### src/rtl/unmask_hpc2.sv
// Serial share recombiner: XORs the NS shares of one masked word, one share per cycle.
// Optional build macro UNMASK_HPC2_ZEROIZE_EN clears share/result registers once they are no longer needed.
module unmask_hpc2 #(
  parameter int W  = 8,
  parameter int NS = 3
) (
  input  logic            clk,
  input  logic            rst,
  input  logic [NS*W-1:0] in_data,
  input  logic            in_last,
  input  logic            in_valid,
  output logic            in_ready,
  output logic [W-1:0]    out_data,
  output logic            out_last,
  output logic            out_valid,
  input  logic            out_ready
);

  localparam int CW = ($clog2(NS) < 1) ? 1 : $clog2(NS);
  localparam logic [CW-1:0] LAST_CNT = CW'(NS - 1);

  typedef enum logic [1:0] {
    IDLE  = 2'd0,
    ACCUM = 2'd1,
    OUT   = 2'd2
  } state_t;

  state_t              state_reg;
  logic [NS*W-1:0]     sr_reg;
  logic [W-1:0]        acc_reg;
  logic                lr_reg;
  logic [CW-1:0]       cnt_reg;
  logic                in_ready_reg;
  logic                out_valid_reg;
  logic [W-1:0]        share_arr [NS];

  // Share j of the captured word, selected by the counter one per cycle.
  generate
    for (genvar gi = 0; gi < NS; gi++) begin : g_share
      assign share_arr[gi] = sr_reg[gi*W +: W];
    end
  endgenerate

  always_ff @(posedge clk) begin
    if (rst) begin
      state_reg     <= IDLE;
      cnt_reg       <= '0;
      acc_reg       <= '0;
      sr_reg        <= '0;
      lr_reg        <= 1'b0;
      in_ready_reg  <= 1'b1;
      out_valid_reg <= 1'b0;
    end else begin
      unique case (state_reg)
        IDLE: begin
          if (in_valid) begin
            sr_reg       <= in_data;
            acc_reg      <= in_data[W-1:0];
            lr_reg       <= in_last;
            cnt_reg      <= CW'(1);
            state_reg    <= ACCUM;
            in_ready_reg <= 1'b0;
          end
        end
        ACCUM: begin
          acc_reg <= acc_reg ^ share_arr[cnt_reg];
          // Counter saturates at NS-1 so it never indexes past the last share.
          if (cnt_reg == LAST_CNT) begin
            state_reg     <= OUT;
            out_valid_reg <= 1'b1;
`ifdef UNMASK_HPC2_ZEROIZE_EN
            sr_reg        <= '0;
`endif
          end else begin
            cnt_reg <= cnt_reg + CW'(1);
          end
        end
        OUT: begin
          if (out_ready) begin
            state_reg     <= IDLE;
            cnt_reg       <= '0;
            out_valid_reg <= 1'b0;
            in_ready_reg  <= 1'b1;
`ifdef UNMASK_HPC2_ZEROIZE_EN
            acc_reg       <= '0;
            lr_reg        <= 1'b0;
`endif
          end
        end
        default: begin
          state_reg     <= IDLE;
          cnt_reg       <= '0;
          in_ready_reg  <= 1'b1;
          out_valid_reg <= 1'b0;
        end
      endcase
    end
  end

  assign in_ready  = in_ready_reg;
  assign out_valid = out_valid_reg;
  assign out_data  = acc_reg;
  assign out_last  = lr_reg;

endmodule

### config.mk
export PLATFORM = asap7
export DESIGN_NAME = unmask_hpc2
export DESIGN_NICKNAME = d
export VERILOG_FILES = /design/src/rtl/unmask_hpc2.sv
export SDC_FILE = /design/constraint.sdc
export NUM_CORES = 1
export LEC_CHECK = 0
export ABC_AREA = 1
export BUFFER_PORTS_ARGS = -buffer_cell BUFx2_ASAP7_75t_R
export CAP_MARGIN = 0
export CORE_UTILIZATION = 50
export CORNER = TC
export DETAILED_ROUTE_END_ITERATION = 10
export GPL_ROUTABILITY_DRIVEN = 0
export PLACE_DENSITY = 0.73
export SYNTH_ARGS = -nofsm -noshare
export SYNTH_HDL_FRONTEND = slang
export SYNTH_SLANG_ARGS = --single-unit
### constraint.sdc
# times in ps, capacitances in fF
create_clock -name clk -period 655 [get_ports clk]
set_clock_uncertainty 10 [all_clocks]
set_input_delay 98.25 -clock clk [delete_from_list [all_inputs] [get_ports clk]]
set_output_delay 98.25 -clock clk [all_outputs]
set_load 1 [all_outputs]
==> out/summary.log, run 1 <==
[run_status] status finished, final reports clean
[die] placeable core region 58.8 µm²
[timing] final-report hold violation count 0
[setup_path] setup slack on the worst flop-to-flop path 359 ps
[finish] Net count, final 289
[timing] final period utilization 45.1%
[route] post-route DRC violation count 0
[power_and_ir_drop] static leakage 26.8 nW
[synthesis] fraction of synthesis flops using an asynchronous set or reset pin 0%
[synthesis] combinational family with the most area after synthesis compound AO/OA/AOI/OAI gates
[die] Die Wd 9.82 µm
[finish] final design area excluding fillers 34.3 µm²
[finish] Final Util 58.4%
[synthesis] post-synth design cell area 30.5 µm²
[min_path] worst hold path class in -> reg
[place] Inst Count DP 309
[route] number of detailed-routing iterations run before antenna repair 3
[place] cell area reported after detailed placement 33.6 µm²
[timing] final number of setup-violating endpoints 0
[setup_path] longest individual stage delay on the worst path 79 ps
[die] Top-Level Pins 40
[synthesis] fraction of the mapped netlist area in simple logic gates 22.1%
[die] Die Span Y 9.82 µm
[setup_path] kind of critical path reg -> reg
[synthesis] Yosys reg bits 39
[clocking] number of hold buffers added after CTS 0
[setup_path] Crit path arrival time 325 ps
[route] mean number of vias per cell 6.32
[route] count of vias placed by the detailed router 2004
[clocking] clock tree sinks 39
[clocking] clock transition at the register clock pins on the worst setup and hold paths after CTS 37 ps
[route] M4 wire len 46 µm
[setup_path] CP Buf/Inv Count 1
[clocking] CTS tree done
[synthesis] Post-Syn Nets 256
[synthesis] adder-cell area share of the yosys netlist 0%
[global_routing] number of global-route vias before repair 1824
[route] average wire per standard cell 1.57 µm
[setup_path] crit path launch type flop
[clocking] Clock H-tree levels 2
[clocking] latest clock arrival within the worst-skew pair 54 ps
[finish] Fill cells 343
[finish] final cell count without fillers 317
[synthesis] synthesis warning total 1
[route] detailed-routed wire length on M3 204 µm
[synthesis] synth unique cells 27
[synthesis] post-synthesis sequential area ratio 37.2%
[global_routing] pin count of the biggest net entering global routing 51
[synthesis] post-synthesis xor/xnor area fraction 0%
[route] M2 Routed Length 229 µm
[synthesis] Compound-Gate Fraction of Synth Area 31.1%
[setup_path] crit path max-delay cell type DFFHQNx1_ASAP7_75t_R
[finish] area added between synthesis and finish 12.4%
[global_routing] wire length of the first global-routing pass 838 µm
[timing] timing-limited maximum frequency 3380 MHz
[route] 1st-iter DRT viols 41
[timing] final slew viol count 0
[clocking] number of buffers created by CTS 5
[job] maxcap violations 0
[setup_path] critical-path cell list AND3x1 > INVx2 > NAND2x1 > OA211x2
[power_and_ir_drop] worst-case vdd ir drop 1.23 mV
[clocking] number of buffers on the longest clock path 2
[synthesis] Synth Flop Type DFFHQNx1_ASAP7_75t_R
[power_and_ir_drop] total power of the final layout 0.168 mW
[finish] layout cell share with drive strength beyond 1 42.5%
[die] starting utilization of the core area 52.0%
[die] area of the die 96.4 µm²
[power_and_ir_drop] Power per Cell Area 4900 nW/µm²
[clocking] # Post-CTS Setup Buffers 0
[setup_path] highest fanout seen on the critical path 50
[finish] Largest register FFs 24
[global_routing] GRT Util Overall 6.72%
[setup_path] cell type group with the largest total delay on the critical path flip-flops
[route] top routing layer used M5
[setup_path] worst endpoint required time 684 ps
[global_routing] grt ovf 0
[place] port bufs 39
[place] half-perimeter wire length after placement 365 µm
[timing] shortest period the worst path allows 296 ps
[setup_path] CP Capture Type flop
[finish] antenna fix cells 0
[timing] final total negative setup slack 0 ps
[timing] worst-case headroom to the max-slew limit 36.7%
[die] Placement Rows 28
[timing] RSZ-0062 raised after global routing false
[synthesis] synthesized area divided by synthesized cell count 0.135 µm²
[route] wire length reported by the detailed router 497 µm
[synthesis] synthesized netlist cell count 227
[clocking] Resized cells post-CTS 0
[route] remaining number of nets flagged by the antenna check after routing 0
[timing] transition time of the tightest slew-check pin 203 ps
[clocking] Root Driver BUFx2_ASAP7_75t_R
worst register-to-register path: stages, from the launching register on:
cell	delay [ps]
DFFHQNx1_ASAP7_75t_R	79
AND3x1_ASAP7_75t_R	44
INVx2_ASAP7_75t_R	77
NAND2x1_ASAP7_75t_R	40
OA211x2_ASAP7_75t_R	32
Yosys cell counts, drive strengths merged, types with 3 or more instances:
cell type  instances  share of area (%)
OAI21             16                6.1
BUF               13                4.8
NOR3               8                4.2
AND2               9                2.6
AO21               5                1.4
NAND2             42                 12
INV               23                4.8
NOR2               3                1.1
AND3               4                1.2
DFFHQN            39                 37
AOI21             26                9.9
OA211             24                9.2
OA21              12                4.0
per-layer routing:
layer  GRT usage [%]  vias up
M7                 0        -
M4              3.29       18
M1                 -      835
M2              16.8     1057
M3              10.9       94
M5              2.30        0
M6                 0        0
per-stage QoR:
stage          hold WS [ps]  setup WS (ps)
6_report               51.2            359
5_1_grt                44.9            342
4_1_cts                49.3            361
3_5_place_dp           56.5            329
3_3_place_gp           57.1            330
2_1_floorplan          54.3            411
cells by family after synthesis:
| family | after synthesis |
|---|---|
| AO/OA/AOI/OAI | 84 |
| AND/OR/NAND/NOR | 68 |
| flip-flops | 39 |
| buffers and inverters | 36 |
final cells by class:
cell class | count | area, µm² | area share, %
Inverter | 23 | 1.46 | 4.25
Tap cell | 56 | 1.63 | 4.76
Sequential cell | 39 | 11.4 | 33.1
Clock inverter | 1 | 0.0729 | 0.212
Timing Repair Buffer | 39 | 2.84 | 8.28
Multi-Input combinational cell | 152 | 16.3 | 47.4
Clock buffer | 7 | 0.685 | 2.00
power by group:
part / leakage, nW / total [mW] / switching [mW] / internal [mW]
logic: 17.1 / 0.0429 / 0.0229 / 0.0200
registers: 8.82 / 0.0843 / 0.00647 / 0.0778
clock network: 0.861 / 0.0411 / 0.0235 / 0.0176
path summary, 6_finish.rpt:
path                                   from                      to  depth (start not counted)
setup / recovery  state_reg[0]$_SDFFE_PP0P_  sr_reg[3]$_SDFFE_PP0P_                          4
hold reg to reg      out_valid$_SDFFE_PP0P_  out_valid$_SDFFE_PP0P_                          2
setup reg to reg  state_reg[0]$_SDFFE_PP0P_  sr_reg[3]$_SDFFE_PP0P_                          4
hold / removal                      in_last   out_last$_SDFFE_PP0P_                          2
cell usage in the layout, fill, tap and decap left out, drive strengths merged, types with 8 or more instances in the layout:
cell type / instances
INV: 24
OA21: 12
OAI21: 16
AND2: 9
BUF: 46
AOI21: 26
NAND2: 42
NOR3: 8
DFFHQN: 39
OA211: 24
No activity file was read; power rests on OpenSTA's default activity.
==> run 2: changes to the inputs <==
Settings changed: ABC_AREA 1 to 0, PLACE_DENSITY 0.73 to 0.74.
Clock period 655 ps to 305 ps, I/O delays scaled along.
==> out/summary.log, run 2 <==
[timing] final slew viol count 0 [unchanged]
[timing] transition time of the tightest slew-check pin 110 ps [-92.9 ps]
[synthesis] synthesized area divided by synthesized cell count 0.137 µm² [+2.0%]
[timing] RSZ-0062 raised after global routing false
[global_routing] wire length of the first global-routing pass 902 µm [+7.6%]
[finish] layout cell share with drive strength beyond 1 42.6% [+0.11 points]
[route] post-route DRC violation count 0 [unchanged]
[finish] area of combinational cells with multiple inputs 16.4 µm² [+0.99%]
[route] count of vias placed by the detailed router 2134 [+6.5%]
[global_routing] layer carrying the most global-route usage M2
[global_routing] number of global-route vias before repair 2039 [+12%]
[route] 1st-iter DRT viols 23 [-44%]
[synthesis] post-synth design cell area 30.2 µm² [-1.1%]
[synthesis] biggest area consumer among synthesized cells DFFHQNx1_ASAP7_75t_R
[setup_path] setup slack on the worst flop-to-flop path 52 ps [-307 ps]
[clocking] # Post-CTS Setup Buffers 0 [unchanged]
[die] Die Span Y 9.77 µm [-0.46%]
[power_and_ir_drop] total power of the final layout 0.345 mW [+110%]
[clocking] number of buffers on the longest clock path 2 [unchanged]
[synthesis] synth top area cells DFFHQNx1_ASAP7_75t_R, OA211x2_ASAP7_75t_R, NAND2x1_ASAP7_75t_R
[power_and_ir_drop] worst-case vdd ir drop 2.01 mV [+63%]
[route] average wire per standard cell 1.69 µm [+7.7%]
[power_and_ir_drop] cell-internal power 0.244 mW [+110%]
[synthesis] share of the synthesized area in the top cell type 37.7% [+0.43 points]
[power_and_ir_drop] Power per Cell Area 10000 nW/µm² [+100%]
[power_and_ir_drop] Flop pwr share 51.6% [+1.5 points]
[finish] area added between synthesis and finish 14.3%
[timing] smallest hold slack 0.755 ps [-50.4 ps]
[clocking] Resized cells post-CTS 0 [unchanged]
[timing] final-report hold violation count 0 [unchanged]
[die] placeable core region 58.4 µm² [-0.69%]
[finish] highest-count cells in the layout ignoring fill and taps BUFx2_ASAP7_75t_R, DFFHQNx1_ASAP7_75t_R, NAND2x1_ASAP7_75t_R, OA211x2_ASAP7_75t_R, AND3x1_ASAP7_75t_R
[setup_path] worst endpoint required time 334 ps [-351 ps]
[min_path] worst hold path class in -> reg
[place] Inst Count DP 305 [-1.3%]
[timing] timing-limited maximum frequency 3950 MHz [+17%]
[clocking] clock tree sinks 39 [unchanged]
[setup_path] Crit path arrival time 282 ps [-43 ps]
[global_routing] M4 track utilization from global routing 2.60% [-0.69 points]
[clocking] CTS tree done
[synthesis] most frequent cell after synthesis DFFHQNx1_ASAP7_75t_R
[timing] final total negative setup slack 0 ps [unchanged]
[finish] final cell count without fillers 314 [-0.95%]
[synthesis] synthesis warning total 1 [unchanged]
[job] maxcap violations 0 [unchanged]
[setup_path] depth of the worst register-to-register path 4 [unchanged]
[die] area of the die 95.5 µm² [-0.91%]
[power_and_ir_drop] share of power burned in combinational logic 25.0% [-0.5 points]
[setup_path] endpoint of the most critical register-to-register path out_data[7]$_SDFFE_PP0P_
[route] mean number of vias per cell 6.80 [+7.5%]
[setup_path] crit path launch type flop
[min_path] Hold Path Sink out_last$_SDFFE_PP0P_
[run_status] status finished, final reports clean
[finish] Net count, final 286 [-1.0%]
[global_routing] routing usage on M2 16.3% [-0.50 points]
[power_and_ir_drop] share of power burned in the clock network 23.3% [-1.1 points]
[setup_path] highest fanout seen on the critical path 19 [-62%]
[setup_path] CP Capture Type flop
[clocking] latest clock arrival within the worst-skew pair 54 ps [about the same]
[global_routing] GRT Util Overall 7.12% [+0.40 points]
[finish] sequential cell area 11.4 µm² [unchanged]
[setup_path] kind of critical path reg -> reg
[synthesis] Yosys reg bits 39 [unchanged]
[place] half-perimeter wire length after placement 384 µm [+5.2%]
[die] Top-Level Pins 40 [unchanged]
[power_and_ir_drop] static leakage 26.1 nW [-2.6%]
[clocking] clock transition at the register clock pins on the worst setup and hold paths after CTS 37 ps [about the same]
[finish] Final Util 59.1% [+0.76 points]
[synthesis] synthesized netlist cell count 220 [-3.1%]
[global_routing] M3 track demand over resource in global routing 13.1% [+2.3 points]
[die] Placement Rows 28 [unchanged]
[min_path] number of stages on the worst hold path 3 [+1]
[route] wire length reported by the detailed router 530 µm [+6.6%]
[synthesis] fraction of synthesis flops using an asynchronous set or reset pin 0% [unchanged]
[clocking] Root Driver BUFx2_ASAP7_75t_R
[global_routing] pin count of the biggest net entering global routing 32 [-37%]
[die] starting utilization of the core area 51.7% [-0.24 points]
[finish] most common library cell in the layout ignoring fill and taps BUFx2_ASAP7_75t_R
[route] number of detailed-routing iterations run before antenna repair 2 [-1]
[global_routing] grt ovf 0 [unchanged]
[power_and_ir_drop] switching share of power 29.4% [-2.1 points]
[synthesis] post-synthesis sequential area ratio 37.7% [+0.43 points]
[power_and_ir_drop] switching pwr 0.101 mW [+92%]
[synthesis] Post-Syn Nets 249 [-2.7%]
[timing] final period utilization 83.0% [+38 points]
[timing] final number of setup-violating endpoints 0 [unchanged]
[finish] antenna fix cells 0 [unchanged]
[synthesis] cell types with the highest counts after synthesis DFFHQNx1_ASAP7_75t_R, NAND2x1_ASAP7_75t_R, OA211x2_ASAP7_75t_R, AND3x1_ASAP7_75t_R, INVx1_ASAP7_75t_R
[finish] Largest register FFs 24 [unchanged]
[min_path] startpoint of the worst hold path in_last
[setup_path] reg-to-reg critical path startpoint cnt_reg[0]$_SDFFE_PP0P_
[clocking] number of buffers created by CTS 5 [unchanged]
[synthesis] synth unique cells 25 [-7.4%]
[finish] Fill cells 331 [-3.5%]
[place] port bufs 39 [unchanged]
[synthesis] Synth Flop Type DFFHQNx1_ASAP7_75t_R
[timing] worst-case headroom to the max-slew limit 65.7% [+29 points]
[clocking] Clock H-tree levels 2 [unchanged]
[clocking] number of hold buffers added after CTS 1 [+1]
[die] Die Wd 9.77 µm [-0.46%]
[route] remaining number of nets flagged by the antenna check after routing 0 [unchanged]
[timing] shortest period the worst path allows 253 ps [-42.7 ps]
-- run 2: worst max path at each step --
stage	start	endpoint	slack, ps	depth (start not counted)
after floorplan	cnt_reg[0]$_SDFFE_PP0P_	out_data[6]$_SDFFE_PP0P_	83	5
after global placement	cnt_reg[0]$_SDFFE_PP0P_	out_data[1]$_SDFFE_PP0P_	59	4
after detailed placement	cnt_reg[0]$_SDFFE_PP0P_	out_data[7]$_SDFFE_PP0P_	56	4
after CTS	cnt_reg[0]$_SDFFE_PP0P_	out_data[7]$_SDFFE_PP0P_	53	4
after global routing	cnt_reg[0]$_SDFFE_PP0P_	out_data[0]$_SDFFE_PP0P_	42	4
final	cnt_reg[0]$_SDFFE_PP0P_	out_data[7]$_SDFFE_PP0P_	52	4
-- run 2: final cells by class --
class,instances,area share (%)
Sequential cell,39,32.9
Tap cell,56,4.73
Inverter,16,2.28
Multi-Input combinational cell,148,47.6
Clock buffer,8,1.94
Timing Repair Buffer,47,10.6
-- run 2: kinds of logic (layout without fill, tap and decap cells) --
kind of cell	Yosys count	count (layout)	synth area share, %
AO/OA/AOI/OAI	70	70	31.5
buffers and inverters	33	71	7.97
flip-flops	39	39	37.7
AND/OR/NAND/NOR	78	78	22.8
-- run 2: critical path: stages (launching register included) --
cell and delay (ps):
DFFHQNx1_ASAP7_75t_R 104, INVx6_ASAP7_75t_R 34, OR3x1_ASAP7_75t_R 40, AO32x1_ASAP7_75t_R 34
AOI211x1_ASAP7_75t_R 14
-- run 2: per-stage QoR --
stage,worst slack (ps),instance area (µm²)
3_3_place_gp,58.9,33.8
6_report,52.0,34.5
5_1_grt,42.1,34.5
4_1_cts,53.1,34.5
2_1_floorplan,83.3,30.2
3_5_place_dp,55.8,33.8
-- run 2: power by group through the flow --
stage / Sequential [mW] / Combinational (mW) / Clock, mW
after global routing: 0.179 / 0.0912 / 0.0855
after CTS: 0.178 / 0.0867 / 0.0810
after floorplan: 0.182 / 0.0734 / 0
final: 0.178 / 0.0865 / 0.0806
after detailed placement: 0.185 / 0.0861 / 0
after global placement: 0.185 / 0.0855 / 0
-- run 2: layer usage --
metal	part of all wire, %	wire length [µm]
M5	5.1	27
M3	46	246
M2	42	220
M6	0	0
M7	0	0
M4	7.0	37
==> run 3: changes to the inputs <==
Settings changed: ABC_AREA 0 to 1, PLACE_DENSITY 0.74 to 0.73.
Clock period 305 ps to 253 ps, I/O delays scaled along.
==> out/summary.log, run 3 (same netlist as run 1, synthesis figures left out) <==
[run_status] status finished, final reports clean
[timing] timing-limited maximum frequency 4010 MHz [+1.5%]
[place] worst slack, placed 8.32 ps [-47.5 ps]
[clocking] number of buffers created by CTS 5 [unchanged]
[timing] final worst-path setup slack 3.78 ps [-48.2 ps]
[finish] area added between synthesis and finish 21.0%
[clocking] Clock H-tree levels 2 [unchanged]
[finish] antenna fix cells 0 [unchanged]
[finish] layout cell share with drive strength beyond 1 49.5% [+6.9 points]
[global_routing] pin count of the biggest net entering global routing 37 [+16%]
[timing] transition time of the tightest slew-check pin 73.0 ps [-36.6 ps]
[setup_path] worst endpoint required time 284 ps [-49 ps]
[route] remaining number of nets flagged by the antenna check after routing 0 [unchanged]
[clocking] clock tree sinks 39 [unchanged]
[power_and_ir_drop] static leakage 29.8 nW [+14%]
[power_and_ir_drop] worst-case vdd ir drop 2.77 mV [+38%]
[clocking] # Post-CTS Setup Buffers 0 [unchanged]
[finish] sequential cell area 11.4 µm² [+0.13%]
[timing] worst-case headroom to the max-slew limit 77.2% [+11 points]
[global_routing] number of global-route vias before repair 2038 [-0.049%]
[finish] Largest register FFs 24 [unchanged]
[route] 1st-iter DRT viols 70 [+200%]
[die] Top-Level Pins 40 [unchanged]
[clocking] Root Driver BUFx2_ASAP7_75t_R
[route] mean number of vias per cell 6.15 [-9.5%]
[timing] final period utilization 98.5% [+16 points]
[route] detailed-routed wire length on M3 237 µm [-3.7%]
[timing] shortest period the worst path allows 249 ps [-3.79 ps]
[die] Die Span Y 9.82 µm [+0.46%]
[route] number of detailed-routing iterations run before antenna repair 4 [+2]
[setup_path] crit path launch type flop
[finish] Fill cells 323 [-2.4%]
[setup_path] kind of critical path reg -> reg
[timing] final total negative setup slack 0 ps [unchanged]
[global_routing] grt ovf 0 [unchanged]
[setup_path] setup slack on the worst flop-to-flop path 4 ps [-48 ps]
[finish] most common library cell in the layout ignoring fill and taps BUFx2_ASAP7_75t_R
[finish] highest-count cells in the layout ignoring fill and taps BUFx2_ASAP7_75t_R, NAND2x1_ASAP7_75t_R, DFFHQNx1_ASAP7_75t_R, AOI21x1_ASAP7_75t_R, OA211x2_ASAP7_75t_R
[finish] final design area excluding fillers 36.9 µm² [+7.0%]
[setup_path] highest fanout seen on the critical path 36 [+17]
[place] Inst Count DP 318 [+4.3%]
[route] average wire per standard cell 1.53 µm [-9.4%]
[die] Die Wd 9.82 µm [+0.46%]
[setup_path] Crit path arrival time 281 ps [about the same]
[route] M4 wire len 42 µm [+14%]
[finish] Net count, final 323 [+13%]
[job] maxcap violations 0 [unchanged]
[die] starting utilization of the core area 52.0% [+0.24 points]
[die] area of the die 96.4 µm² [+0.92%]
[place] half-perimeter wire length after placement 385 µm [+0.31%]
[finish] final cell count without fillers 351 [+12%]
[setup_path] CP Capture Type flop
[place] cell area reported after detailed placement 34.5 µm² [+2.2%]
[clocking] CTS tree done
[power_and_ir_drop] Power per Cell Area 11600 nW/µm² [+16%]
[timing] final slew viol count 0 [unchanged]
[die] Placement Rows 28 [unchanged]
[place] port bufs 39 [unchanged]
[route] count of vias placed by the detailed router 2160 [+1.2%]
[timing] final number of setup-violating endpoints 0 [unchanged]
[timing] smallest hold slack 7.58 ps [+6.82 ps]
[clocking] clock transition at the register clock pins on the worst setup and hold paths after CTS 37 ps [about the same]
[timing] final-report hold violation count 0 [unchanged]
[route] post-route DRC violation count 0 [unchanged]
[die] placeable core region 58.8 µm² [+0.70%]
[global_routing] wire length of the first global-routing pass 911 µm [+1.0%]
[global_routing] GRT Util Overall 7.24% [+0.13 points]
[clocking] latest clock arrival within the worst-skew pair 54 ps [about the same]
[route] wire length reported by the detailed router 537 µm [+1.3%]
[finish] area of combinational cells with multiple inputs 16.3 µm² [-0.98%]
[clocking] number of buffers on the longest clock path 2 [unchanged]
[timing] RSZ-0062 raised after global routing false
[route] M2 Routed Length 235 µm [+6.8%]
[min_path] worst hold path class in -> reg
-- run 3: cell count changes in the layout (fill, tap and decap cells not counted), sizes merged, moves of 9 or more --
cell / previous run / this run
AOI21: 4 / 26
AND3: 16 / 4
AOI211: 9 / 0
OR3: 13 / 0
BUF: 55 / 79
INV: 16 / 25
-- run 3: power by group --
part | switching (mW) | internal [mW]
clock | 0.0612 | 0.0273
combinational | 0.0656 | 0.0592
sequential | 0.0135 | 0.201
total | 0.140 | 0.288
-- run 3: path summary, 6_finish.rpt --
| check | startpoint | end | cells after the start |
|---|---|---|---|
| worst max register to register | state_reg[1]$_SDFFE_PP0P_ | sr_reg[23]$_SDFFE_PP0P_ | 5 |
| worst max-delay path | state_reg[1]$_SDFFE_PP0P_ | sr_reg[23]$_SDFFE_PP0P_ | 5 |
| worst min register to register | out_valid$_SDFFE_PP0P_ | out_valid$_SDFFE_PP0P_ | 2 |
| worst min-delay path | in_last | out_last$_SDFFE_PP0P_ | 3 |
-- run 3: cell type report --
| class | instances | area share [%] |
|---|---|---|
| clock buffer | 6 | 1.18 |
| tap | 56 | 4.42 |
| inverter | 23 | 3.95 |
| timing repair buffer | 73 | 15.2 |
| multi-input combinational | 152 | 44.0 |
| sequential | 39 | 30.8 |
| clock inverter | 2 | 0.395 |
-- run 3: through the flow --
| stage | util (%) | total power [mW] |
|---|---|---|
| after floorplan | - | 0.323 |
| after global placement | 58.7 | 0.341 |
| after detailed placement | 58.7 | 0.342 |
| after CTS | 61.7 | 0.428 |
| after global routing | 62.8 | 0.443 |
| final | 62.8 | 0.428 |
-- run 3: timing repair --
item / in CTS / in global routing
endpoints found under the hold margin: 16 / 9
hold buffers: 16 / 9
setup endpoints to repair: 0 / 1
gates resized for setup: 0 / 1
-- run 3: critical path, stage by stage, from the launching register on --
cell and delay, ps:
DFFHQNx1_ASAP7_75t_R 78, AND3x1_ASAP7_75t_R 43, INVx2_ASAP7_75t_R 13, BUFx6f_ASAP7_75t_R 29, NAND2x1_ASAP7_75t_R 20, OA211x2_ASAP7_75t_R 29
-- run 3: metal layers --
metal	vias to the layer above	share of wire, %	track usage, %
M1	903	-	-
M6	0	0	0
M4	26	7.8	3.00
M5	0	4.1	2.91
M2	1135	44	16.9
M7	-	0	0
M3	96	44	12.7
